Note: the PDK is modified. The flow below ran on ASAP7 with modified .lib files, in which the cells' delays, pin capacitances and power were randomly rescaled. The results are therefore not those of the original ASAP7. The other PDK files (.lef, .gds, wire RC) are unchanged.

## src/rtl/piso_shift_transmitter_if.sv

```systemverilog
// Load handshake, bit strobe and serial output bundle for piso_shift_transmitter.
// master = word source / bit clock, slave = transmitter.
interface piso_shift_transmitter_if #(
    parameter int WIDTH = 4
) ();
    logic [WIDTH-1:0] din;
    logic             load_valid;
    logic             load_ready;
    logic             shift_en;
    logic             sout;
    logic             sout_valid;
    logic             frame_last;
    logic             done;

    modport master (
        output din,
        output load_valid,
        output shift_en,
        input  load_ready,
        input  sout,
        input  sout_valid,
        input  frame_last,
        input  done
    );

    modport slave (
        input  din,
        input  load_valid,
        input  shift_en,
        output load_ready,
        output sout,
        output sout_valid,
        output frame_last,
        output done
    );
endinterface

```

## src/rtl/piso_shift_transmitter.sv

```systemverilog
// Parallel-in serial-out transmitter with valid/ready load and bit strobe.
// Define PISO_PARITY_EN to append a parity bit (sense set by PARITY_ODD).
module piso_shift_transmitter #(
    parameter int WIDTH      = 4,
    parameter int MSB_FIRST  = 1,
    parameter int PARITY_ODD = 0
) (
    input logic                   clk,
    input logic                   reset,
    piso_shift_transmitter_if.slave bus
);
    localparam int CW = (WIDTH > 2) ? $clog2(WIDTH) : 1;
    localparam logic [CW-1:0] LAST = CW'(WIDTH - 1);

    if (WIDTH < 2 || PARITY_ODD < 0 || PARITY_ODD > 1) begin : g_bad_param
        $error("piso_shift_transmitter: illegal parameter value");
    end

`ifdef PISO_PARITY_EN
    typedef enum logic [1:0] {IDLE, SHIFT, PARITY} state_t;
`else
    typedef enum logic [1:0] {IDLE, SHIFT} state_t;
`endif

    state_t           state;
    state_t           state_next;
    logic [WIDTH-1:0] shreg;
    logic [CW-1:0]    cnt;
    logic             done_q;
    logic             finish;
    logic             last_data;
    logic             ready_c;
    logic             valid_c;
    logic             last_c;
    logic [WIDTH-1:0] shifted;
`ifdef PISO_PARITY_EN
    logic             par_q;
    logic [WIDTH-1:0] par_word;
`endif

    assign last_data = (cnt == LAST);

    always_ff @(posedge clk or negedge reset) begin
        if (!reset) begin
            state <= IDLE;
        end else begin
            state <= state_next;
        end
    end

    always_comb begin
        state_next = state;
        ready_c    = 1'b0;
        valid_c    = 1'b0;
        last_c     = 1'b0;
        finish     = 1'b0;
        unique case (state)
            IDLE: begin
                ready_c = 1'b1;
                if (bus.load_valid) begin
                    state_next = SHIFT;
                end
            end
            SHIFT: begin
                valid_c = 1'b1;
`ifdef PISO_PARITY_EN
                if (bus.shift_en && last_data) begin
                    state_next = PARITY;
                end
`else
                last_c = last_data;
                if (bus.shift_en && last_data) begin
                    state_next = IDLE;
                    finish     = 1'b1;
                end
`endif
            end
`ifdef PISO_PARITY_EN
            PARITY: begin
                valid_c = 1'b1;
                last_c  = 1'b1;
                if (bus.shift_en) begin
                    state_next = IDLE;
                    finish     = 1'b1;
                end
            end
`endif
            default: state_next = IDLE;
        endcase
    end

    // Shifting toward the output end with zero fill leaves shreg clear at
    // frame end, so sout idles at 0 straight from the register.
    if (MSB_FIRST != 0) begin : g_msb
        assign shifted  = {shreg[WIDTH-2:0], 1'b0};
        assign bus.sout = shreg[WIDTH-1];
`ifdef PISO_PARITY_EN
        assign par_word = {par_q, {(WIDTH-1){1'b0}}};
`endif
    end else begin : g_lsb
        assign shifted  = {1'b0, shreg[WIDTH-1:1]};
        assign bus.sout = shreg[0];
`ifdef PISO_PARITY_EN
        assign par_word = {{(WIDTH-1){1'b0}}, par_q};
`endif
    end

    always_ff @(posedge clk or negedge reset) begin
        if (!reset) begin
            shreg  <= '0;
            cnt    <= '0;
            done_q <= 1'b0;
`ifdef PISO_PARITY_EN
            par_q  <= 1'b0;
`endif
        end else begin
            done_q <= finish;
            if (state == IDLE && bus.load_valid) begin
                shreg <= bus.din;
                cnt   <= '0;
`ifdef PISO_PARITY_EN
                par_q <= (^bus.din) ^ (PARITY_ODD != 0);
`endif
            end else if (state == SHIFT && bus.shift_en) begin
                if (last_data) begin
                    cnt <= '0;
`ifdef PISO_PARITY_EN
                    // Parity bit drops into the output slot as data runs out.
                    shreg <= par_word;
`else
                    shreg <= '0;
`endif
                end else begin
                    cnt   <= cnt + 1'b1;
                    shreg <= shifted;
                end
            end
`ifdef PISO_PARITY_EN
            else if (state == PARITY && bus.shift_en) begin
                shreg <= '0;
            end
`endif
        end
    end

    assign bus.load_ready = ready_c;
    assign bus.sout_valid = valid_c;
    assign bus.frame_last = last_c;
    assign bus.done       = done_q;
endmodule

```

## src/flat_wrapper.sv

```systemverilog
// flat-port wrapper written by rule: the top's interface ports become plain ports
module piso_shift_transmitter_flat 
#(
    parameter int WIDTH      = 4,
    parameter int MSB_FIRST  = 1,
    parameter int PARITY_ODD = 0
)
  (clk, reset, bus_din, bus_load_valid, bus_shift_en, bus_load_ready, bus_sout, bus_sout_valid, bus_frame_last, bus_done);
  piso_shift_transmitter_if #(.WIDTH(WIDTH)) bus_i ();
  input logic clk;
  input logic reset;
  input wire logic [$bits(bus_i.din)-1:0] bus_din;
  input wire logic [$bits(bus_i.load_valid)-1:0] bus_load_valid;
  input wire logic [$bits(bus_i.shift_en)-1:0] bus_shift_en;
  output wire logic [$bits(bus_i.load_ready)-1:0] bus_load_ready;
  output wire logic [$bits(bus_i.sout)-1:0] bus_sout;
  output wire logic [$bits(bus_i.sout_valid)-1:0] bus_sout_valid;
  output wire logic [$bits(bus_i.frame_last)-1:0] bus_frame_last;
  output wire logic [$bits(bus_i.done)-1:0] bus_done;
  assign bus_i.din = bus_din;
  assign bus_i.load_valid = bus_load_valid;
  assign bus_i.shift_en = bus_shift_en;
  assign bus_load_ready = bus_i.load_ready;
  assign bus_sout = bus_i.sout;
  assign bus_sout_valid = bus_i.sout_valid;
  assign bus_frame_last = bus_i.frame_last;
  assign bus_done = bus_i.done;
  piso_shift_transmitter #(.WIDTH(WIDTH), .MSB_FIRST(MSB_FIRST), .PARITY_ODD(PARITY_ODD)) u_core (.clk(clk), .reset(reset), .bus(bus_i));
endmodule
```

## config.mk

```make
export PLATFORM = asap7
export DESIGN_NAME = piso_shift_transmitter_flat
export DESIGN_NICKNAME = d
export VERILOG_FILES = /design/src/rtl/piso_shift_transmitter_if.sv /design/src/rtl/piso_shift_transmitter.sv /design/src/flat_wrapper.sv
export SDC_FILE = /design/constraint.sdc
export NUM_CORES = 1
export LEC_CHECK = 0
export BUFFER_PORTS_ARGS = -buffer_cell BUFx4_ASAP7_75t_R
export CAP_MARGIN = 20
export CELL_PAD_IN_SITES_DETAIL_PLACEMENT = 0
export CELL_PAD_IN_SITES_GLOBAL_PLACEMENT = 1
export CORE_AREA = 1 1 5.1 5.3
export CORNER = TC
export DETAILED_ROUTE_END_ITERATION = 7
export DIE_AREA = 0 0 6.1 6.3
export PLACE_DENSITY_LB_ADDON = 0.05
export SYNTH_ARGS = -nofsm -noshare
export SYNTH_HDL_FRONTEND = slang
export SYNTH_SLANG_ARGS = --single-unit
export TC_NLDM_LIB_FILES = /design/modified/asap7sc7p5t_AO_RVT_TT_nldm_211120.lib /design/modified/asap7sc7p5t_INVBUF_RVT_TT_nldm_220122.lib /design/modified/asap7sc7p5t_OA_RVT_TT_nldm_211120.lib /design/modified/asap7sc7p5t_SIMPLE_RVT_TT_nldm_211120.lib /design/modified/asap7sc7p5t_SEQ_RVT_TT_nldm_220123.lib
```

## constraint.sdc

```tcl
# times in ps, capacitances in fF
create_clock -name clk -period 390 [get_ports clk]
set_input_delay 78 -clock clk [delete_from_list [all_inputs] [get_ports clk]]
set_output_delay 78 -clock clk [all_outputs]
set_load 3 [all_outputs]
```

## asap7_excerpts/config.mk

```make
# Some lines of asap7/config.mk
# A value set with ?= is a default, which the design's own settings replace.
export DONT_USE_CELLS          = *x1p*_ASAP7* *xp*_ASAP7*
export DONT_USE_CELLS          += SDF* ICG*
export IO_PLACER_H             ?= M4
export IO_PLACER_V             ?= M5
export MIN_ROUTING_LAYER       ?= M2
export MIN_CLK_ROUTING_LAYER   ?= M4
export MAX_ROUTING_LAYER       ?= M7
```

## asap7_excerpts/tech.lef

```lef
# Some lines of asap7/lef/asap7_tech_1x_201209.lef
LAYER M1
  TYPE ROUTING ;
  DIRECTION VERTICAL ;
  PITCH 0.036 ;
  WIDTH 0.018 ;
END M1
LAYER M2
  TYPE ROUTING ;
  DIRECTION HORIZONTAL ;
  WIDTH 0.018 ;
  PITCH 0.045 0.036 ;
END M2
LAYER M3
  TYPE ROUTING ;
  DIRECTION VERTICAL ;
  PITCH 0.036 ;
  WIDTH 0.018 ;
END M3
LAYER M4
  TYPE ROUTING ;
  DIRECTION HORIZONTAL ;
  PITCH 0.048 ;
  WIDTH 0.024 ;
END M4
LAYER M5
  TYPE ROUTING ;
  DIRECTION VERTICAL ;
  PITCH 0.048 ;
  WIDTH 0.024 ;
END M5
LAYER M6
  TYPE ROUTING ;
  DIRECTION HORIZONTAL ;
  PITCH 0.064 ;
  WIDTH 0.032 ;
END M6
LAYER M7
  TYPE ROUTING ;
  DIRECTION VERTICAL ;
  PITCH 0.064 ;
  WIDTH 0.032 ;
  TYPE ROUTING ;
  DIRECTION VERTICAL ;
END M7
# Some lines of asap7/lef/asap7sc7p5t_28_R_1x_220121a.lef
SITE asap7sc7p5t
  CLASS CORE ;
  SIZE 0.054 BY 0.270 ;
END asap7sc7p5t
```

## asap7_excerpts/setRC.tcl

```tcl
# Some lines of asap7/setRC.tcl
# Resistance in kohm and capacitance in fF, per um of wire. Final timing uses extracted values instead.
set_layer_rc -layer M2 -resistance 4.62311E-02 -capacitance 1.84542E-01
set_layer_rc -layer M3 -resistance 3.63251E-02 -capacitance 1.53955E-01
set_layer_rc -layer M4 -resistance 2.03083E-02 -capacitance 1.89434E-01
set_layer_rc -layer M5 -resistance 1.93005E-02 -capacitance 1.71593E-01
set_layer_rc -layer M6 -resistance 1.18619E-02 -capacitance 1.76146E-01
set_layer_rc -layer M7 -resistance 1.25311E-02 -capacitance 1.47030E-01
set_wire_rc -signal -resistance 3.23151E-02 -capacitance 1.73323E-01
set_wire_rc -clock -resistance 5.13971E-02 -capacitance 1.44549E-01
```

## asap7_excerpts/modified/cells.lib

```liberty
/* Modified .lib (not the original ASAP7 values) */
/* An excerpt, not the whole library; the values are the modified ones that the flow read. Cells:
   for some kinds of gate, the type with the most instances after synthesis of the first run. Some
   cells of the worst setup path after synthesis of the first run are included. Delay tables are
   given for some arcs of that path, cut to the rows and columns near its slews and loads. Where
   several tables fit an arc's edges, the slowest sets its delay; tables that set no delay on this
   path are left out. Further tables are examples, with their first few index points only. Units and
   nominal conditions, the same in each file, are given once. Everything else is left out. */
/* /design/modified/asap7sc7p5t_AO_RVT_TT_nldm_211120.lib (modified) */
library (asap7sc7p5t_AO_RVT_TT_nldm_211120) {
  delay_model : table_lookup;
  capacitive_load_unit (1,ff);
  leakage_power_unit : "1pW";
  time_unit : "1ps";
  voltage_unit : "1V";
  nom_voltage : 0.7;
  lu_table_template (delay_template_7x7_x1) {
    variable_1 : input_net_transition;
    variable_2 : total_output_net_capacitance;
  }
  power_lut_template (power_template_7x7_x1) {
    variable_1 : input_transition_time;
    variable_2 : total_output_net_capacitance;
  }
  cell (AO222x2_ASAP7_75t_R) {
    area : 0.17496;
    leakage_power () {
      value : 297.394;
    }
    pin (Y) {
      direction : output;
      function : "(A1 * A2) + (B1 * B2) + (C1 * C2)";
      internal_power () {
        related_pin : "C2";
        when : "(!A1 * !A2 * !B1 * !B2 * C1)";
        rise_power (power_template_7x7_x1) {
          index_1 ("5, 10");
          index_2 ("1.44, 2.88, 5.76");
          values ( \
            "0.25388, 0.264861, 0.277393", \
            "0.250722, 0.261196, 0.273498" \
          );
        }
      }
    }
    pin (A1) {
      direction : input;
      capacitance : 0.608234;
      rise_capacitance : 0.600247;
      fall_capacitance : 0.608234;
    }
    pin (A2) {
      direction : input;
      capacitance : 0.571279;
      rise_capacitance : 0.571273;
      fall_capacitance : 0.571279;
    }
    pin (B1) {
      direction : input;
      capacitance : 0.604282;
      rise_capacitance : 0.596917;
      fall_capacitance : 0.604282;
    }
    pin (B2) {
      direction : input;
      capacitance : 0.553941;
      rise_capacitance : 0.553941;
      fall_capacitance : 0.552542;
    }
    pin (C1) {
      direction : input;
      capacitance : 0.65395;
      rise_capacitance : 0.65395;
      fall_capacitance : 0.652951;
    }
    pin (C2) {
      direction : input;
      capacitance : 0.605824;
      rise_capacitance : 0.605824;
      fall_capacitance : 0.597842;
    }
  }
  cell (AO32x1_ASAP7_75t_R) {
    area : 0.11664;
    pin (Y) {
      direction : output;
      function : "(A1 * A2 * A3) + (B1 * B2)";
      timing () {
        related_pin : "B1";
        timing_sense : positive_unate;
        timing_type : combinational;
        when : "(A1 * A2 * !A3 * B2)";
        cell_rise (delay_template_7x7_x1) {
          index_1 ("10, 20, 40");
          index_2 ("0.72, 1.44");
          values ( \
            "25.8614, 30.0561", \
            "29.1424, 33.301", \
            "35.0615, 39.3028" \
          );
        }
      }
    }
    pin (A1) {
      direction : input;
      capacitance : 0.557663;
      rise_capacitance : 0.553347;
      fall_capacitance : 0.557663;
    }
    pin (A2) {
      direction : input;
      capacitance : 0.462728;
      rise_capacitance : 0.462728;
      fall_capacitance : 0.458632;
    }
    pin (A3) {
      direction : input;
      capacitance : 0.516513;
      rise_capacitance : 0.516513;
      fall_capacitance : 0.511767;
    }
    pin (B1) {
      direction : input;
      capacitance : 0.491787;
      rise_capacitance : 0.491787;
      fall_capacitance : 0.491771;
    }
    pin (B2) {
      direction : input;
      capacitance : 0.445258;
      rise_capacitance : 0.445258;
      fall_capacitance : 0.438976;
    }
  }
}
/* /design/modified/asap7sc7p5t_INVBUF_RVT_TT_nldm_220122.lib (modified) */
library (asap7sc7p5t_INVBUF_RVT_TT_nldm_211120) {
  lu_table_template (delay_template_7x7_x1) {
    variable_1 : input_net_transition;
    variable_2 : total_output_net_capacitance;
  }
  power_lut_template (power_template_7x7_x1) {
    variable_1 : input_transition_time;
    variable_2 : total_output_net_capacitance;
  }
  cell (BUFx12f_ASAP7_75t_R) {
    area : 0.26244;
    pin (Y) {
      direction : output;
      function : "A";
      timing () {
        related_pin : "A";
        timing_sense : positive_unate;
        timing_type : combinational;
        cell_fall (delay_template_7x7_x1) {
          index_1 ("40, 80");
          index_2 ("5.76, 11.52");
          values ( \
            "22.6228, 24.6204", \
            "29.3216, 31.4823" \
          );
        }
      }
    }
    pin (A) {
      direction : input;
      capacitance : 1.8743;
      rise_capacitance : 1.8743;
      fall_capacitance : 1.87313;
    }
  }
  cell (BUFx2_ASAP7_75t_R) {
    area : 0.0729;
    leakage_power () {
      value : 276.945;
    }
    pin (Y) {
      direction : output;
      function : "A";
    }
    pin (A) {
      direction : input;
      capacitance : 0.427423;
      rise_capacitance : 0.427423;
      fall_capacitance : 0.427384;
    }
  }
  cell (INVx1_ASAP7_75t_R) {
    area : 0.04374;
    leakage_power () {
      value : 84.9236;
    }
    pin (Y) {
      direction : output;
      function : "!A";
      timing () {
        related_pin : "A";
        timing_sense : negative_unate;
        timing_type : combinational;
        cell_rise (delay_template_7x7_x1) {
          index_1 ("5, 10");
          index_2 ("0.72, 1.44");
          values ( \
            "8.84115, 12.5968", \
            "11.1352, 14.8684" \
          );
        }
      }
      internal_power () {
        related_pin : "A";
        rise_power (power_template_7x7_x1) {
          index_1 ("5, 10");
          index_2 ("0.72, 1.44, 2.88");
          values ( \
            "0.127655, 0.130995, 0.133251", \
            "0.122049, 0.1252, 0.126165" \
          );
        }
      }
    }
    pin (A) {
      direction : input;
      capacitance : 0.650924;
      rise_capacitance : 0.650924;
      fall_capacitance : 0.650629;
    }
  }
}
/* /design/modified/asap7sc7p5t_OA_RVT_TT_nldm_211120.lib (modified) */
library (asap7sc7p5t_OA_RVT_TT_nldm_211120) {
  lu_table_template (delay_template_7x7_x1) {
    variable_1 : input_net_transition;
    variable_2 : total_output_net_capacitance;
  }
  cell (OAI21x1_ASAP7_75t_R) {
    area : 0.11664;
    leakage_power () {
      value : 299.782;
    }
    pin (Y) {
      direction : output;
      function : "(!A1 * !A2) + (!B)";
      timing () {
        related_pin : "A1";
        timing_sense : negative_unate;
        timing_type : combinational;
        cell_rise (delay_template_7x7_x1) {
          index_1 ("5, 10, 20");
          index_2 ("0.72, 1.44, 2.88");
          values ( \
            "10.6415, 13.5768, 19.4023", \
            "12.2041, 15.1688, 21.0311", \
            "15.4451, 18.5637, 24.4463" \
          );
        }
      }
    }
    pin (A1) {
      direction : input;
      capacitance : 1.23476;
      rise_capacitance : 1.23476;
      fall_capacitance : 1.21773;
    }
    pin (A2) {
      direction : input;
      capacitance : 1.05727;
      rise_capacitance : 1.05727;
      fall_capacitance : 1.05719;
    }
    pin (B) {
      direction : input;
      capacitance : 1.38827;
      rise_capacitance : 1.38589;
      fall_capacitance : 1.38827;
    }
  }
}
/* /design/modified/asap7sc7p5t_SIMPLE_RVT_TT_nldm_211120.lib (modified) */
library (asap7sc7p5t_SIMPLE_RVT_TT_nldm_211120) {
  lu_table_template (delay_template_7x7_x1) {
    variable_1 : input_net_transition;
    variable_2 : total_output_net_capacitance;
  }
  cell (AND2x2_ASAP7_75t_R) {
    area : 0.08748;
    leakage_power () {
      value : 173.752;
    }
    pin (Y) {
      direction : output;
      function : "(A * B)";
      timing () {
        related_pin : "A";
        timing_sense : positive_unate;
        timing_type : combinational;
        cell_fall (delay_template_7x7_x1) {
          index_1 ("5, 10, 20, 40");
          index_2 ("1.44, 2.88, 5.76");
          values ( \
            "20.3917, 23.5864, 29.0107", \
            "22.1595, 25.4528, 30.7991", \
            "25.928, 29.1021, 34.4847", \
            "32.7014, 35.9669, 41.4024" \
          );
        }
      }
    }
    pin (A) {
      direction : input;
      capacitance : 0.536492;
      rise_capacitance : 0.536492;
      fall_capacitance : 0.521814;
    }
    pin (B) {
      direction : input;
      capacitance : 0.584217;
      rise_capacitance : 0.583888;
      fall_capacitance : 0.584217;
    }
  }
  cell (NOR3x1_ASAP7_75t_R) {
    area : 0.16038;
    leakage_power () {
      value : 139.592;
    }
    pin (Y) {
      direction : output;
      function : "(!A * !B * !C)";
      timing () {
        related_pin : "A";
        timing_sense : negative_unate;
        timing_type : combinational;
        cell_rise (delay_template_7x7_x1) {
          index_1 ("5, 10, 20");
          index_2 ("0.72, 1.44, 2.88");
          values ( \
            "6.50598, 8.62728, 12.7478", \
            "7.46217, 9.6423, 13.7323", \
            "9.1639, 11.6711, 15.7785" \
          );
        }
      }
    }
    pin (A) {
      direction : input;
      capacitance : 1.38163;
      rise_capacitance : 1.38163;
      fall_capacitance : 1.3784;
    }
    pin (B) {
      direction : input;
      capacitance : 1.34212;
      rise_capacitance : 1.28832;
      fall_capacitance : 1.34212;
    }
    pin (C) {
      direction : input;
      capacitance : 1.29696;
      rise_capacitance : 1.23748;
      fall_capacitance : 1.29696;
    }
  }
  cell (OR3x1_ASAP7_75t_R) {
    area : 0.08748;
    leakage_power () {
      value : 175.84;
    }
    pin (Y) {
      direction : output;
      function : "(A) + (B) + (C)";
      timing () {
        related_pin : "A";
        timing_sense : positive_unate;
        timing_type : combinational;
        cell_rise (delay_template_7x7_x1) {
          index_1 ("5, 10");
          index_2 ("0.72, 1.44, 2.88");
          values ( \
            "11.9742, 14.7285, 19.9626", \
            "13.4824, 16.2314, 21.4738" \
          );
        }
      }
    }
    pin (A) {
      direction : input;
      capacitance : 0.485037;
      rise_capacitance : 0.485037;
      fall_capacitance : 0.483318;
    }
    pin (B) {
      direction : input;
      capacitance : 0.453511;
      rise_capacitance : 0.444229;
      fall_capacitance : 0.453511;
    }
    pin (C) {
      direction : input;
      capacitance : 0.453745;
      rise_capacitance : 0.443598;
      fall_capacitance : 0.453745;
    }
  }
  cell (TIEHIx1_ASAP7_75t_R) {
    area : 0.04374;
    leakage_power () {
      value : 1.17496;
    }
    pin (H) {
      direction : output;
      function : "1";
    }
  }
}
/* /design/modified/asap7sc7p5t_SEQ_RVT_TT_nldm_220123.lib (modified) */
library (asap7sc7p5t_SEQ_RVT_TT_nldm_220123) {
  lu_table_template (delay_template_7x7) {
    variable_1 : input_net_transition;
    variable_2 : total_output_net_capacitance;
  }
  power_lut_template (passive_power_template_7x1) {
    variable_1 : input_transition_time;
  }
  cell (DFFASRHQNx1_ASAP7_75t_R) {
    area : 0.37908;
    leakage_power () {
      value : 597.309;
    }
    pin (QN) {
      direction : output;
      function : "IQN";
      timing () {
        related_pin : "CLK";
        timing_sense : non_unate;
        timing_type : rising_edge;
        cell_fall (delay_template_7x7) {
          index_1 ("5, 10");
          index_2 ("1.44, 2.88, 5.76");
          values ( \
            "70.3409, 81.3315, 97.5808", \
            "72.4281, 83.4239, 99.6731" \
          );
        }
      }
    }
    pin (CLK) {
      direction : input;
      capacitance : 0.50456;
      rise_capacitance : 0.50456;
      fall_capacitance : 0.502595;
      internal_power () {
        when : "(!D * !RESETN * !SETN * !QN)";
        rise_power (passive_power_template_7x1) {
          index_1 ("5, 10, 20");
          values ( \
            "0.405861, 0.401444, 0.394027" \
          );
        }
      }
    }
    pin (D) {
      direction : input;
      capacitance : 0.61223;
      rise_capacitance : 0.61223;
      fall_capacitance : 0.609043;
    }
    pin (RESETN) {
      direction : input;
      capacitance : 0.806371;
      rise_capacitance : 0.806371;
      fall_capacitance : 0.803683;
    }
    pin (SETN) {
      direction : input;
      capacitance : 1.1766;
      rise_capacitance : 1.17419;
      fall_capacitance : 1.1766;
    }
    ff (IQN,IQNN) {
      clear : "!SETN";
      clocked_on : "CLK";
      next_state : "!D";
      preset : "!RESETN";
    }
  }
}
```

# results with the modified .lib
# Word-level counts from Yosys, hierarchy flattened
# Cells that the tools add are included.
[word_totals] out_inout_bits=5 latch_bits=0 memories=0 inputBits=8 ram_bits=0 romBits=0 ff_bits=9
[classes] order_cmp=0 bitwise_logic=0 mux=14 n_reduce_logical=6 n_mul=0 shift=0 add_sub_neg=1 n_eq_ne=4 div_mod_pow=0
[op_table] op="4-bit two-way mux" n=3
[op_table] op="2-bit two-way mux" n=5
[op_table] op="1-bit two-way mux" n=5
[op_table] op="2-bit one-hot mux with 2 select lines" n=1
[op_table] op="1-bit logical AND" n=3
[op_table] op="2-bit by 1-bit adder with 2-bit output (second input constant)" n=1
[op_table] op="2-bit by 1-bit equality test with 1-bit output (second input constant)" n=1
[op_table] op="2-bit equality test (second input constant)" n=1
[op_table] op="2-bit logical NOT" n=1
[op_table] op="2-bit by 1-bit != test with 1-bit output (second input constant)" n=1
[op_table] op="2-bit != test (second input constant)" n=1
[op_table] op="2-bit AND reduction" n=1
[op_table] op="2-bit nonzero test" n=1

# Longest topological paths before layout
# Gate-level depths: netlist of the first run.
[logic_depth] word_depth=4 mapped_depth=4 depth_no_buf=3

# Worst setup path before layout of the first run
# No wires, ideal clock.
[synth_timing] path_kind="reg-to-reg" from="register u_core.state[0]" to="register u_core.shreg[0]" n_path_buf=1 path_stages_with_launch=5 t_required_ps=361.8 t_arrival_ps=201.8 setup_slack_ps=160.0 period_less_slack_ps=230.0 cell_sequence="DFFASRHQNx1 -> BUFx12f -> AND2x2 -> AOI21x1 -> AO32x1"
[synth_via] elab_chain_len=3 elab_cells_between_ends=6 cone_classes="eq/ne (1); mux (1); reduce/logical (4)"
[synth_rtl] element="start, declared" line="piso_shift_transmitter.sv:25" text="state_t state;"
[synth_rtl] element="start signal, assigned" line="piso_shift_transmitter.sv:47" text="state <= state_next;"
[synth_rtl] element="2-bit by 1-bit equality test with 1-bit output / 2-bit logical NOT (equally long branches)" line="piso_shift_transmitter.sv:124, piso_shift_transmitter.sv:118"
[synth_rtl] element="1-bit logical AND (on tied branches)" line="piso_shift_transmitter.sv:124, piso_shift_transmitter.sv:118"
[synth_rtl] element="2-bit nonzero test (no source line) / 4-bit two-way mux (equally long branches)"
[synth_rtl] element="end signal, assigned" line="piso_shift_transmitter.sv:119" text="shreg <= bus.din;"
[synth_rtl] element="end signal, assigned" line="piso_shift_transmitter.sv:135" text="shreg <= shifted;"
[synth_rtl] element="end, declared" line="piso_shift_transmitter.sv:27" text="logic [WIDTH-1:0] shreg;"
# Several ways; a longest one is shown, not always the timed one.
# A chain may end at the register's enable or synchronous reset.

# Final worst setup path of the first run
[layout_timing] from="register u_core.state[0]" to="output port bus_frame_last"
[layout_via] elab_chain_len=2
[layout_rtl] element="2-bit by 1-bit equality test with 1-bit output" line="piso_shift_transmitter.sv:57" text="unique case (state)"
[layout_rtl] element="1-bit two-way mux" line="piso_shift_transmitter.sv:57"
[layout_rtl] element="end, declared" line="flat_wrapper.sv:18" text="output wire logic [$bits(bus_i.frame_last)-1:0] bus_frame_last;"
# Every way passes these cells.

# Cells and area after synthesis of the first run, for the excerpt's cell types
[synth_cell_usage] cell_type="DFFASRHQNx1" n=8 area_um2=3.033
[synth_cell_usage] cell_type="INVx1" n=7 area_um2=0.306
[synth_cell_usage] cell_type="AO222x2" n=3 area_um2=0.525
[synth_cell_usage] cell_type="OAI21x1" n=2 area_um2=0.233
[synth_cell_usage] cell_type="AND2x2" n=2 area_um2=0.175
[synth_cell_usage] cell_type="BUFx2" n=2 area_um2=0.146
[synth_cell_usage] cell_type="BUFx12f" n=1 area_um2=0.262
[synth_cell_usage] cell_type="NOR3x1" n=1 area_um2=0.160
[synth_cell_usage] cell_type="AO32x1" n=1 area_um2=0.117
[synth_cell_usage] cell_type="OR3x1" n=1 area_um2=0.087
[synth_cell_usage] cell_type="TIEHIx1" n=1 area_um2=0.044
[synth_cell_usage] cell_type="types not in the excerpt (5)" n=7 area_um2=0.860
[synth_cell_usage] cell_type="all cells" n=36 area_um2=5.949

# Cell delays on the worst setup path before layout of the first run
# No wires, ideal clock.
[synth_path_start] path_kind="reg-to-reg" launch_clk_at_ps=0.0
[synth_arcs] cell_type="DFFASRHQNx1" pins="CLK to QN" edges="rise to fall" in_slew_ps=0.0 output_load_fF=4.87 cell_delay_ps=90.5 t_out_ps=90.5
[synth_arcs] cell_type="BUFx12f" pins="A to Y" edges="fall to fall" in_slew_ps=61.5 output_load_fF=11.36 cell_delay_ps=28.2 t_out_ps=118.7
[synth_arcs] cell_type="AND2x2" pins="A to Y" edges="fall to fall" in_slew_ps=11.5 output_load_fF=2.97 cell_delay_ps=26.2 t_out_ps=144.9
[synth_arcs] cell_type="AOI21x1" pins="B to Y" edges="fall to rise" in_slew_ps=15.2 output_load_fF=2.99 cell_delay_ps=23.8 t_out_ps=168.7
[synth_arcs] cell_type="AO32x1" pins="B1 to Y" edges="rise to rise" in_slew_ps=35.2 output_load_fF=0.61 cell_delay_ps=33.0 t_out_ps=201.8
[synth_capture] t_arrival_ps=201.8 t_required_ps=361.8 setup_slack_ps=160.0

# results with the modified .lib
==> flow_metrics.env, run 1 <==
export IMPL_status="complete, no violations"
export IMPL_dieArea_um2=38.4
export IMPL_setup_viol_count_final=0
export IMPL_ctsHoldBuffers=0
export IMPL_wire_per_inst_um=1.28
export IMPL_power_mw=0.160
export IMPL_synth_xor_area_share_pct=0
export IMPL_cp_arrival_ps=226
export IMPL_track_usage_pct=3.93
export IMPL_synthSimpleGateAreaFrac_pct=7.11
export IMPL_cts_tree="built"
export IMPL_place_congestion=0.475
export IMPL_worstPathRequired_ps=312
export IMPL_hold_path_class="primary input to asynchronous set/reset pin"
export IMPL_seq_area_frac_synth_pct=51.0
export IMPL_synth_distinct_cells=16
export IMPL_area_delta_synth_final_pct=37.2
export IMPL_grt_overflow=0
export IMPL_rsz0062_at_grt="no"
export IMPL_yosysWarnings=1
export IMPL_synth_fa_ha_area_share_pct=0
export IMPL_dr_pass1_iters=2
export IMPL_first_iter_violations=3
export IMPL_cap_viol_max_count=0
export IMPL_clk_path_buf_depth=2
export IMPL_timing_final_crit_share_pct=77.9
export IMPL_core_um2=16.4
export IMPL_synth_compound_area_share_pct=26.7
export IMPL_numCtsBuffers=3
export IMPL_h_tree_depth=1
export IMPL_power_leakage_nw=9.95
export IMPL_portBuffers=12
export IMPL_clock_tree_root_cell="BUFx2"
export IMPL_viasPerCell=4.94
export IMPL_fin_nets=65
export IMPL_n_antenna_cell=0
export IMPL_fp_dieW_um=6.10
export IMPL_clock_sinks=8
export IMPL_yosysTopAreaCell="DFFASRHQNx1"
export IMPL_synth_comb_area_leader="compound AO/OA/AOI/OAI gates"
export IMPL_hold_viol=0
export IMPL_synth_area_um2=5.95
export IMPL_worstPathMaxFanout=9
export IMPL_cts_clk_slew_worst_paths_ps=13
export IMPL_io_pins=13
export IMPL_relSlewSlack_pct=52.3
export IMPL_via_count=420
export IMPL_critPathKind="register to output port"
export IMPL_yosysTopAreaCellShare_pct=51.0
export IMPL_ant_nets=0
export IMPL_drv_slew=0
export IMPL_synthTopCellsByArea="DFFASRHQNx1 (51%), AO222x2 (8.8%), AOI21x1 (5.9%), INVx1 (5.1%), BUFx12f (4.4%)"
export IMPL_row_count=15
export IMPL_min_period_ps=304
export IMPL_wl_um=109
export IMPL_ys_seq_elements=8
export IMPL_startpoint_type="register"
export IMPL_fmax_mhz=3290
export IMPL_tns_ps=0
export IMPL_dp_hpwl_um=90.1
export IMPL_cts_setup_buffers=0
export IMPL_grt_max_degree=10
export IMPL_power_density_nw_per_um2=19600
export IMPL_fin_worst_skew_ps=1.57
export IMPL_syn_inst=36
export IMPL_peakVddDrop_mv=3.89
export IMPL_start_util_pct=36.3
export IMPL_post_cts_resize_count=0
export IMPL_insertion_delay_ps=30
export IMPL_max_slew_worst_pin_slew_ps=152
export IMPL_syn_avg_cell_area_um2=0.165
export IMPL_drive_above_1_share_pct=41.8
export IMPL_grt_pass1_vias=421
export IMPL_grt_pass1_wl_um=180
export IMPL_drc_errors=0
export IMPL_die_height_um=6.30
export IMPL_final_core_util_pct=49.8
export IMPL_endpoint_kind="output port"
-- cell families (layout without fill, tap and decap cells) --
| logic type | count (synthesis) | count (layout) |
|---|---|---|
| AOI/OAI and AO/OA | 12 | 12 |
| and+or+nand+nor | 4 | 4 |
| other | 1 | 8 |
| DFF | 8 | 8 |
| buffers and inverters | 11 | 23 |
-- cells in the final DEF, fill, tap and decap left out --
| cell type | netlist | layout |
|---|---|---|
| NOR3x1 | 1 | 1 |
| OA21x2 | 1 | 1 |
| AOI21x1 | 3 | 3 |
| DFFASRHQNx1 | 8 | 8 |
| BUFx2 | 2 | 3 |
| INVx1 | 7 | 7 |
| AO32x1 | 1 | 1 |
| AO222x2 | 3 | 3 |
| OAI21x1 | 2 | 2 |
| AND2x2 | 2 | 2 |
| TIEHIx1 | 1 | 8 |
| AOI22x1 | 1 | 1 |
| BUFx4 | 0 | 12 |
| INVx8 | 1 | 1 |
| OR3x1 | 1 | 1 |
| OA211x2 | 1 | 1 |
-- per-layer routing --
metal | track usage (%) | vias to the layer above | wire length (um)
M4 | 2.75 | 11 | 12
M1 | - | 153 | -
M2 | 7.88 | 229 | 41
M6 | 0 | 0 | 0
M5 | 2.72 | 0 | 8
M7 | 0 | - | 0
M3 | 6.43 | 27 | 47
-- path summary, 6_finish.rpt --
| check | slack (ps) | end | depth (start not counted) | from |
|---|---|---|---|---|
| hold / removal | 36 | u_core.shreg[1]$_DFFE_PN0P_ | 1 | reset |
| min in group clk | 75 | u_core.bus.done$_DFF_PN0_ | 2 | bus_shift_en |
| max in group asynchronous | 337 | u_core.cnt[0]$_DFFE_PN0P_ | 1 | reset |
| setup reg to reg | 114 | u_core.shreg[2]$_DFFE_PN0P_ | 3 | u_core.state[0]$_DFFE_PN0P_ |
| hold reg to reg | 84 | u_core.shreg[0]$_DFFE_PN0P_ | 2 | u_core.shreg[0]$_DFFE_PN0P_ |
| setup / recovery | 86 | bus_frame_last | 2 | u_core.state[0]$_DFFE_PN0P_ |
-- flip-flops by register name (all words and copies together), names as in the netlist --
register / count
u_core.shreg: 4
u_core.cnt: 2
u_core.state: 1
u_core.bus.done: 1
-- cell type report --
class	count	area (um2)
inverter	8	0.452
multi-input combinational	16	2.01
timing repair buffer	12	1.22
tap	30	0.875
fill	86	8.24
clock buffer	3	0.219
tie	8	0.350
sequential	8	3.03
-- Yosys cell counts --
cell type / count
INVx1: 7
AOI21x1: 3
OA21x2: 1
AOI22x1: 1
OA211x2: 1
INVx8: 1
BUFx12f: 1
TIEHIx1: 1
DFFASRHQNx1: 8
OR3x1: 1
AO32x1: 1
BUFx2: 2
AND2x2: 2
NOR3x1: 1
AO222x2: 3
OAI21x1: 2
-- where the power goes --
group | leakage [nW] | switching [mW] | internal (mW)
combinational | 6.79 | 0.0285 | 0.0396
clock | 0.415 | 0.00805 | 0.00800
sequential | 2.75 | 0.0165 | 0.0593
total | 9.95 | 0.0530 | 0.107
-- stage by stage --
stage	hold WS (ps)	cell area (um2)	setup slack [ps]	instances
floorplan	52.4	6.25	160	43
global placement	70.8	7.95	119	82
detailed placement	70.9	7.95	113	82
CTS	36.3	8.16	87.0	85
global route	34.9	8.16	79.8	85
finish	36.2	8.16	86.0	85
-- critical path, stage by stage, from the launching register on --
cell and delay, ps:
DFFASRHQNx1 133, NOR3x1 32, BUFx4 29
No activity file was read; power rests on OpenSTA's default activity.
==> run 2: changes to the inputs <==
clock period = 300 ps   (was 390 ps; I/O delays follow)
# results with the modified .lib
==> run 2 against run 1 <==
  * Global-route usage is 0.079 points higher
  * Worst setup slack worse by 54 ps
  * Clock power is 30% higher
  * Design area is 1.1% higher
  * Clock skew is 0.22 ps lower
  * Critical path depth is 1 higher
  * Utilization is 0.53 points higher
  * Count of clock-buffer cells in the layout stayed put
  * Flip-flop and latch count stayed put
  * First-iteration DRC count is 33% higher
  * Total power is 31% higher
  * Combinational power is 38% higher
  * Highest routed layer unchanged
==> flow_metrics.env, run 2 (synthesized netlist as in run 1, its figures left out) <==
export IMPL_ant_nets=0
export IMPL_final_common_cell="BUFx4"
export IMPL_track_usage_pct=4.01
export IMPL_drv_slew=0
export IMPL_stdcell_count=86
export IMPL_largest_register_ffs=4
export IMPL_dr_pass1_iters=2
export IMPL_fp_dieW_um=6.10
export IMPL_grt_overflow=0
export IMPL_p_int_mw=0.140
export IMPL_setup_viol_count_final=0
export IMPL_area_delta_synth_final_pct=38.7
export IMPL_io_pins=13
export IMPL_die_height_um=6.30
export IMPL_rsz0062_at_grt="no"
export IMPL_fin_worst_skew_ps=1.35
export IMPL_tns_ps=0
export IMPL_timing_final_crit_share_pct=89.5
export IMPL_clock_tree_root_cell="BUFx2"
export IMPL_cts_clk_slew_worst_paths_ps=13
export IMPL_hold_viol=0
export IMPL_r2r_start="u_core.state[0]$_DFFE_PN0P_"
export IMPL_place_congestion=0.479
export IMPL_final_core_util_pct=50.3
export IMPL_endpoint_kind="output port"
export IMPL_setup_worst_path_start="u_core.state[0]$_DFFE_PN0P_"
export IMPL_row_count=15
export IMPL_portBuffers=12
export IMPL_cts_tree="built"
export IMPL_clk_path_buf_depth=2
export IMPL_max_slew_worst_pin_slew_ps=88.6
export IMPL_power_leakage_nw=10.2
export IMPL_wl_um=109
export IMPL_start_util_pct=36.3
export IMPL_cp_arrival_ps=208
export IMPL_relSlewSlack_pct=72.3
export IMPL_fin_nets=66
export IMPL_startpoint_type="register"
export IMPL_hold_path_class="primary input to asynchronous set/reset pin"
export IMPL_postPlaceCellArea_um2=8.03
export IMPL_p_seq_share_pct=44.8
export IMPL_numCtsBuffers=3
export IMPL_largestRegisters="u_core.shreg (4), u_core.cnt (2)"
export IMPL_drive_above_1_share_pct=42.9
export IMPL_viasPerCell=4.73
export IMPL_fillers=106
export IMPL_final_cell_mix="BUFx4 (12), DFFASRHQNx1 (8), TIEHIx1 (8)"
export IMPL_critPathKind="register to output port"
export IMPL_power_density_nw_per_um2=25300
export IMPL_peakVddDrop_mv=4.25
export IMPL_dieArea_um2=38.4
export IMPL_h_tree_depth=1
export IMPL_min_period_ps=268
export IMPL_p_clk_share_pct=10.1
export IMPL_combPwrFrac_pct=45.1
export IMPL_insertion_delay_ps=30
export IMPL_regMostFlops="u_core.shreg"
export IMPL_grt_pass1_wl_um=183
export IMPL_worstPathRequired_ps=240
export IMPL_final_area_um2=8.25
export IMPL_dp_hpwl_um=90.8
export IMPL_switchingPower_mw=0.0687
export IMPL_via_count=407
export IMPL_post_cts_resize_count=0
export IMPL_switching_share_pct=32.9
export IMPL_grt_max_degree=9
export IMPL_ctsHoldBuffers=0
export IMPL_worstPathMaxFanout=6
export IMPL_n_antenna_cell=0
export IMPL_fmax_mhz=3720
export IMPL_core_um2=16.4
export IMPL_first_iter_violations=4
export IMPL_placed_cells=83
export IMPL_clock_sinks=8
export IMPL_wire_per_inst_um=1.27
export IMPL_status="complete, no violations"
export IMPL_drc_errors=0
export IMPL_cap_viol_max_count=0
export IMPL_cts_setup_buffers=0
export IMPL_grt_pass1_vias=431
[run 2: layout make-up]
| cell class | count | area (um2) | area share (%) |
|---|---|---|---|
| multi-input cells | 16 | 2.01 | 24.4 |
| inverters | 8 | 0.452 | 5.48 |
| repair buffers | 13 | 1.31 | 15.9 |
| tie cells | 8 | 0.350 | 4.24 |
| well taps | 30 | 0.875 | 10.6 |
| clock buffers | 3 | 0.219 | 2.65 |
| flip-flops and latches | 8 | 3.03 | 36.7 |
[run 2: through the flow]
step           setup WS [ps]  power, mW  hold slack [ps]
6_report                31.5      0.209             18.3
5_1_grt                 25.5      0.216             16.7
4_1_cts                 30.6      0.210             17.7
3_5_place_dp            60.5      0.190             53.0
3_3_place_gp            65.9      0.189             52.8
2_1_floorplan           70.0      0.175             34.4
[run 2: layer usage]
metal / track usage, % / up-vias / wire length (um)
M3: 6.92 / 22 / 49
M1: - / 155 / -
M4: 2.52 / 9 / 11
M2: 7.59 / 221 / 39
M7: 0 / - / 0
M5: 3.05 / 0 / 7
M6: 0 / 0 / 0
[run 2: worst max-delay path, cell delays in order, from the launching register on]
cell and delay [ps]:
DFFASRHQNx1 104, BUFx3 34, NOR3x1 14, BUFx4 26
[run 2: path summary, 6_finish.rpt]
kind | to | slack [ps] | cells past startpoint
hold / removal | u_core.cnt[1]$_DFFE_PN0P_ | 18 | 1
min in group clk | u_core.bus.done$_DFF_PN0_ | 58 | 2
setup reg to reg | u_core.shreg[1]$_DFFE_PN0P_ | 62 | 3
setup / recovery | bus_frame_last | 32 | 3
hold reg to reg | u_core.shreg[0]$_DFFE_PN0P_ | 84 | 2
max in group asynchronous | u_core.shreg[0]$_DFFE_PN0P_ | 265 | 1
[run 2: power by group through the flow]
stage / registers, mW / logic, mW / clock network [mW]
finish: 0.0936 / 0.0942 / 0.0210
CTS: 0.0939 / 0.0951 / 0.0215
global route: 0.0947 / 0.0983 / 0.0226
detailed placement: 0.0948 / 0.0949 / 0
global placement: 0.0943 / 0.0943 / 0
floorplan: 0.0845 / 0.0908 / 0
==> run 3: changes to the inputs <==
CELL_PAD_IN_SITES_DETAIL_PLACEMENT = 1   (was 0)
CELL_PAD_IN_SITES_GLOBAL_PLACEMENT = 2   (was 1)
CORE_AREA = not set   (was 1 1 5.1 5.3)
CORE_MARGIN = 1   (was not set)
CORE_UTILIZATION = 32   (was not set)
DIE_AREA = not set   (was 0 0 6.1 6.3)
# results with the modified .lib
==> run 3 against run 2 <==
  * Utilization shrank 2.5 points
  * Worst setup slack gained 31 ps
  * Die area grew 3.6%
  * Combinational power grew 3.9%
  * First-iteration DRC count grew 50%
  * Global-route usage is essentially flat
  * Register-to-register slack gained 29 ps
  * Via count grew 1.7%
==> flow_metrics.env, run 3 (synthesized netlist as in run 1, its figures left out) <==
export IMPL_post_cts_resize_count=0
export IMPL_drive_above_1_share_pct=42.9
export IMPL_power_density_nw_per_um2=25300
export IMPL_cp_slowest_cell="DFFASRHQNx1"
export IMPL_cp_slowest_stage_delay_ps=100
export IMPL_drc_errors=0
export IMPL_area_delta_synth_final_pct=38.7
export IMPL_portBuffers=12
export IMPL_max_slew_worst_pin_slew_ps=81.0
export IMPL_wl_m2_um=38
export IMPL_start_util_pct=34.4
export IMPL_place_congestion=0.459
export IMPL_power_leakage_nw=10.2
export IMPL_wl_m4_um=6
export IMPL_grt_max_degree=9
export IMPL_cts_tree="built"
export IMPL_wire_per_inst_um=1.27
export IMPL_startpoint_type="register"
export IMPL_fin_worst_skew_ps=1.82
export IMPL_core_um2=17.3
export IMPL_largest_register_ffs=4
export IMPL_cp_arrival_ps=178
export IMPL_reg2reg_setup_slack_ps=91
export IMPL_power_mw=0.208
export IMPL_via_count=414
export IMPL_fp_dieW_um=6.31
export IMPL_die_height_um=6.31
export IMPL_routed_wl_m3_um=50
export IMPL_cts_setup_buffers=0
export IMPL_row_count=15
export IMPL_worstPathMaxFanout=6
export IMPL_rr_endpoint="u_core.shreg[3]$_DFFE_PN0P_"
export IMPL_regMostFlops="u_core.shreg"
export IMPL_h_tree_depth=1
export IMPL_grt_pass1_wl_um=190
export IMPL_dp_hpwl_um=92.6
export IMPL_relSlewSlack_pct=74.7
export IMPL_critPathKind="register to output port"
export IMPL_fin_nets=66
export IMPL_ctsHoldBuffers=0
export IMPL_io_pins=13
export IMPL_first_iter_violations=6
export IMPL_track_usage_pct=3.99
export IMPL_setup_viol_count_final=0
export IMPL_timing_final_crit_share_pct=79.2
export IMPL_crit_chain="NOR3x1 -> BUFx4"
export IMPL_hold_path_class="primary input to asynchronous set/reset pin"
export IMPL_cap_viol_max_count=0
export IMPL_worstPathRequired_ps=240
export IMPL_dieArea_um2=39.8
export IMPL_ant_nets=0
export IMPL_viasPerCell=4.81
export IMPL_peakVddDrop_mv=5.05
export IMPL_drv_slew=0
export IMPL_endpoint_kind="output port"
export IMPL_tns_ps=0
export IMPL_r2r_start="u_core.cnt[0]$_DFFE_PN0P_"
export IMPL_hold_viol=0
export IMPL_status="complete, no violations"
export IMPL_largestRegisters="u_core.shreg (4), u_core.cnt (2)"
export IMPL_final_cell_mix="BUFx4 (12), DFFASRHQNx1 (8), TIEHIx1 (8)"
export IMPL_final_common_cell="BUFx4"
export IMPL_reg2reg_depth=2
export IMPL_insertion_delay_ps=30
export IMPL_n_antenna_cell=0
export IMPL_clock_sinks=8
export IMPL_dr_pass1_iters=2
export IMPL_fmax_mhz=4210
export IMPL_grt_overflow=0
export IMPL_min_period_ps=238
export IMPL_wl_um=109
export IMPL_clk_path_buf_depth=2
export IMPL_grt_pass1_vias=438
export IMPL_cts_clk_slew_worst_paths_ps=14
export IMPL_clock_tree_root_cell="BUFx2"
export IMPL_rsz0062_at_grt="no"
export IMPL_final_core_util_pct=47.8
export IMPL_numCtsBuffers=3
-- run 3: cell counts in the layout (fill, tap and decap cells not counted) --
No cell type changed its count.
-- run 3: stage by stage --
| stage | cell area, um2 | hold WS [ps] | std cells | setup slack, ps |
|---|---|---|---|---|
| 2_1_floorplan | 6.25 | 34.4 | 43 | 70.0 |
| 3_3_place_gp | 8.03 | 52.8 | 83 | 95.1 |
| 3_5_place_dp | 8.03 | 52.8 | 83 | 92.4 |
| 4_1_cts | 8.25 | 17.1 | 86 | 61.3 |
| 5_1_grt | 8.25 | 16.5 | 86 | 57.7 |
| 6_report | 8.25 | 17.4 | 86 | 62.3 |
-- run 3: where the power goes --
group / leakage [nW] / internal (mW) / total (mW) / switching, mW
clock: 0.415 / 0.0104 / 0.0212 / 0.0108
combinational: 7.07 / 0.0522 / 0.0979 / 0.0457
sequential: 2.75 / 0.0770 / 0.0893 / 0.0124
total: 10.2 / 0.140 / 0.208 / 0.0689
-- run 3: per-layer routing --
metal | GRT usage (%) | vias up | part of all wire (%)
M4 | 1.65 | 13 | 5.5
M1 | - | 155 | -
M2 | 7.55 | 222 | 35
M6 | 0 | 0 | 0
M7 | 0 | - | 0
M5 | 4.32 | 2 | 12
M3 | 6.57 | 22 | 46
-- run 3: final cells by class --
type / count / area (um2)
tie: 8 / 0.350
sequential: 8 / 3.03
inverter: 8 / 0.452
timing repair buffer: 13 / 1.31
tap: 30 / 0.875
clock buffer: 3 / 0.219
fill: 119 / 9.03
multi-input combinational: 16 / 2.01
-- run 3: worst max-delay path: cells and delay by family (launching register included) --
family | cells | cell delay [ps]
simple gates | 1 | 21
flops | 1 | 100
buf+inv | 1 | 26
-- run 3: how the worst max path moves through the flow --
stage / startpoint / end / slack (ps)
3_3_place_gp: u_core.state[0]$_DFFE_PN0P_ / u_core.shreg[3]$_DFFE_PN0P_ / 95
4_1_cts: u_core.cnt[0]$_DFFE_PN0P_ / bus_frame_last / 61
6_report: u_core.cnt[0]$_DFFE_PN0P_ / bus_frame_last / 62
2_1_floorplan: u_core.state[0]$_DFFE_PN0P_ / u_core.shreg[0]$_DFFE_PN0P_ / 70
5_1_grt: u_core.cnt[0]$_DFFE_PN0P_ / bus_frame_last / 58
3_5_place_dp: u_core.state[0]$_DFFE_PN0P_ / u_core.shreg[3]$_DFFE_PN0P_ / 92
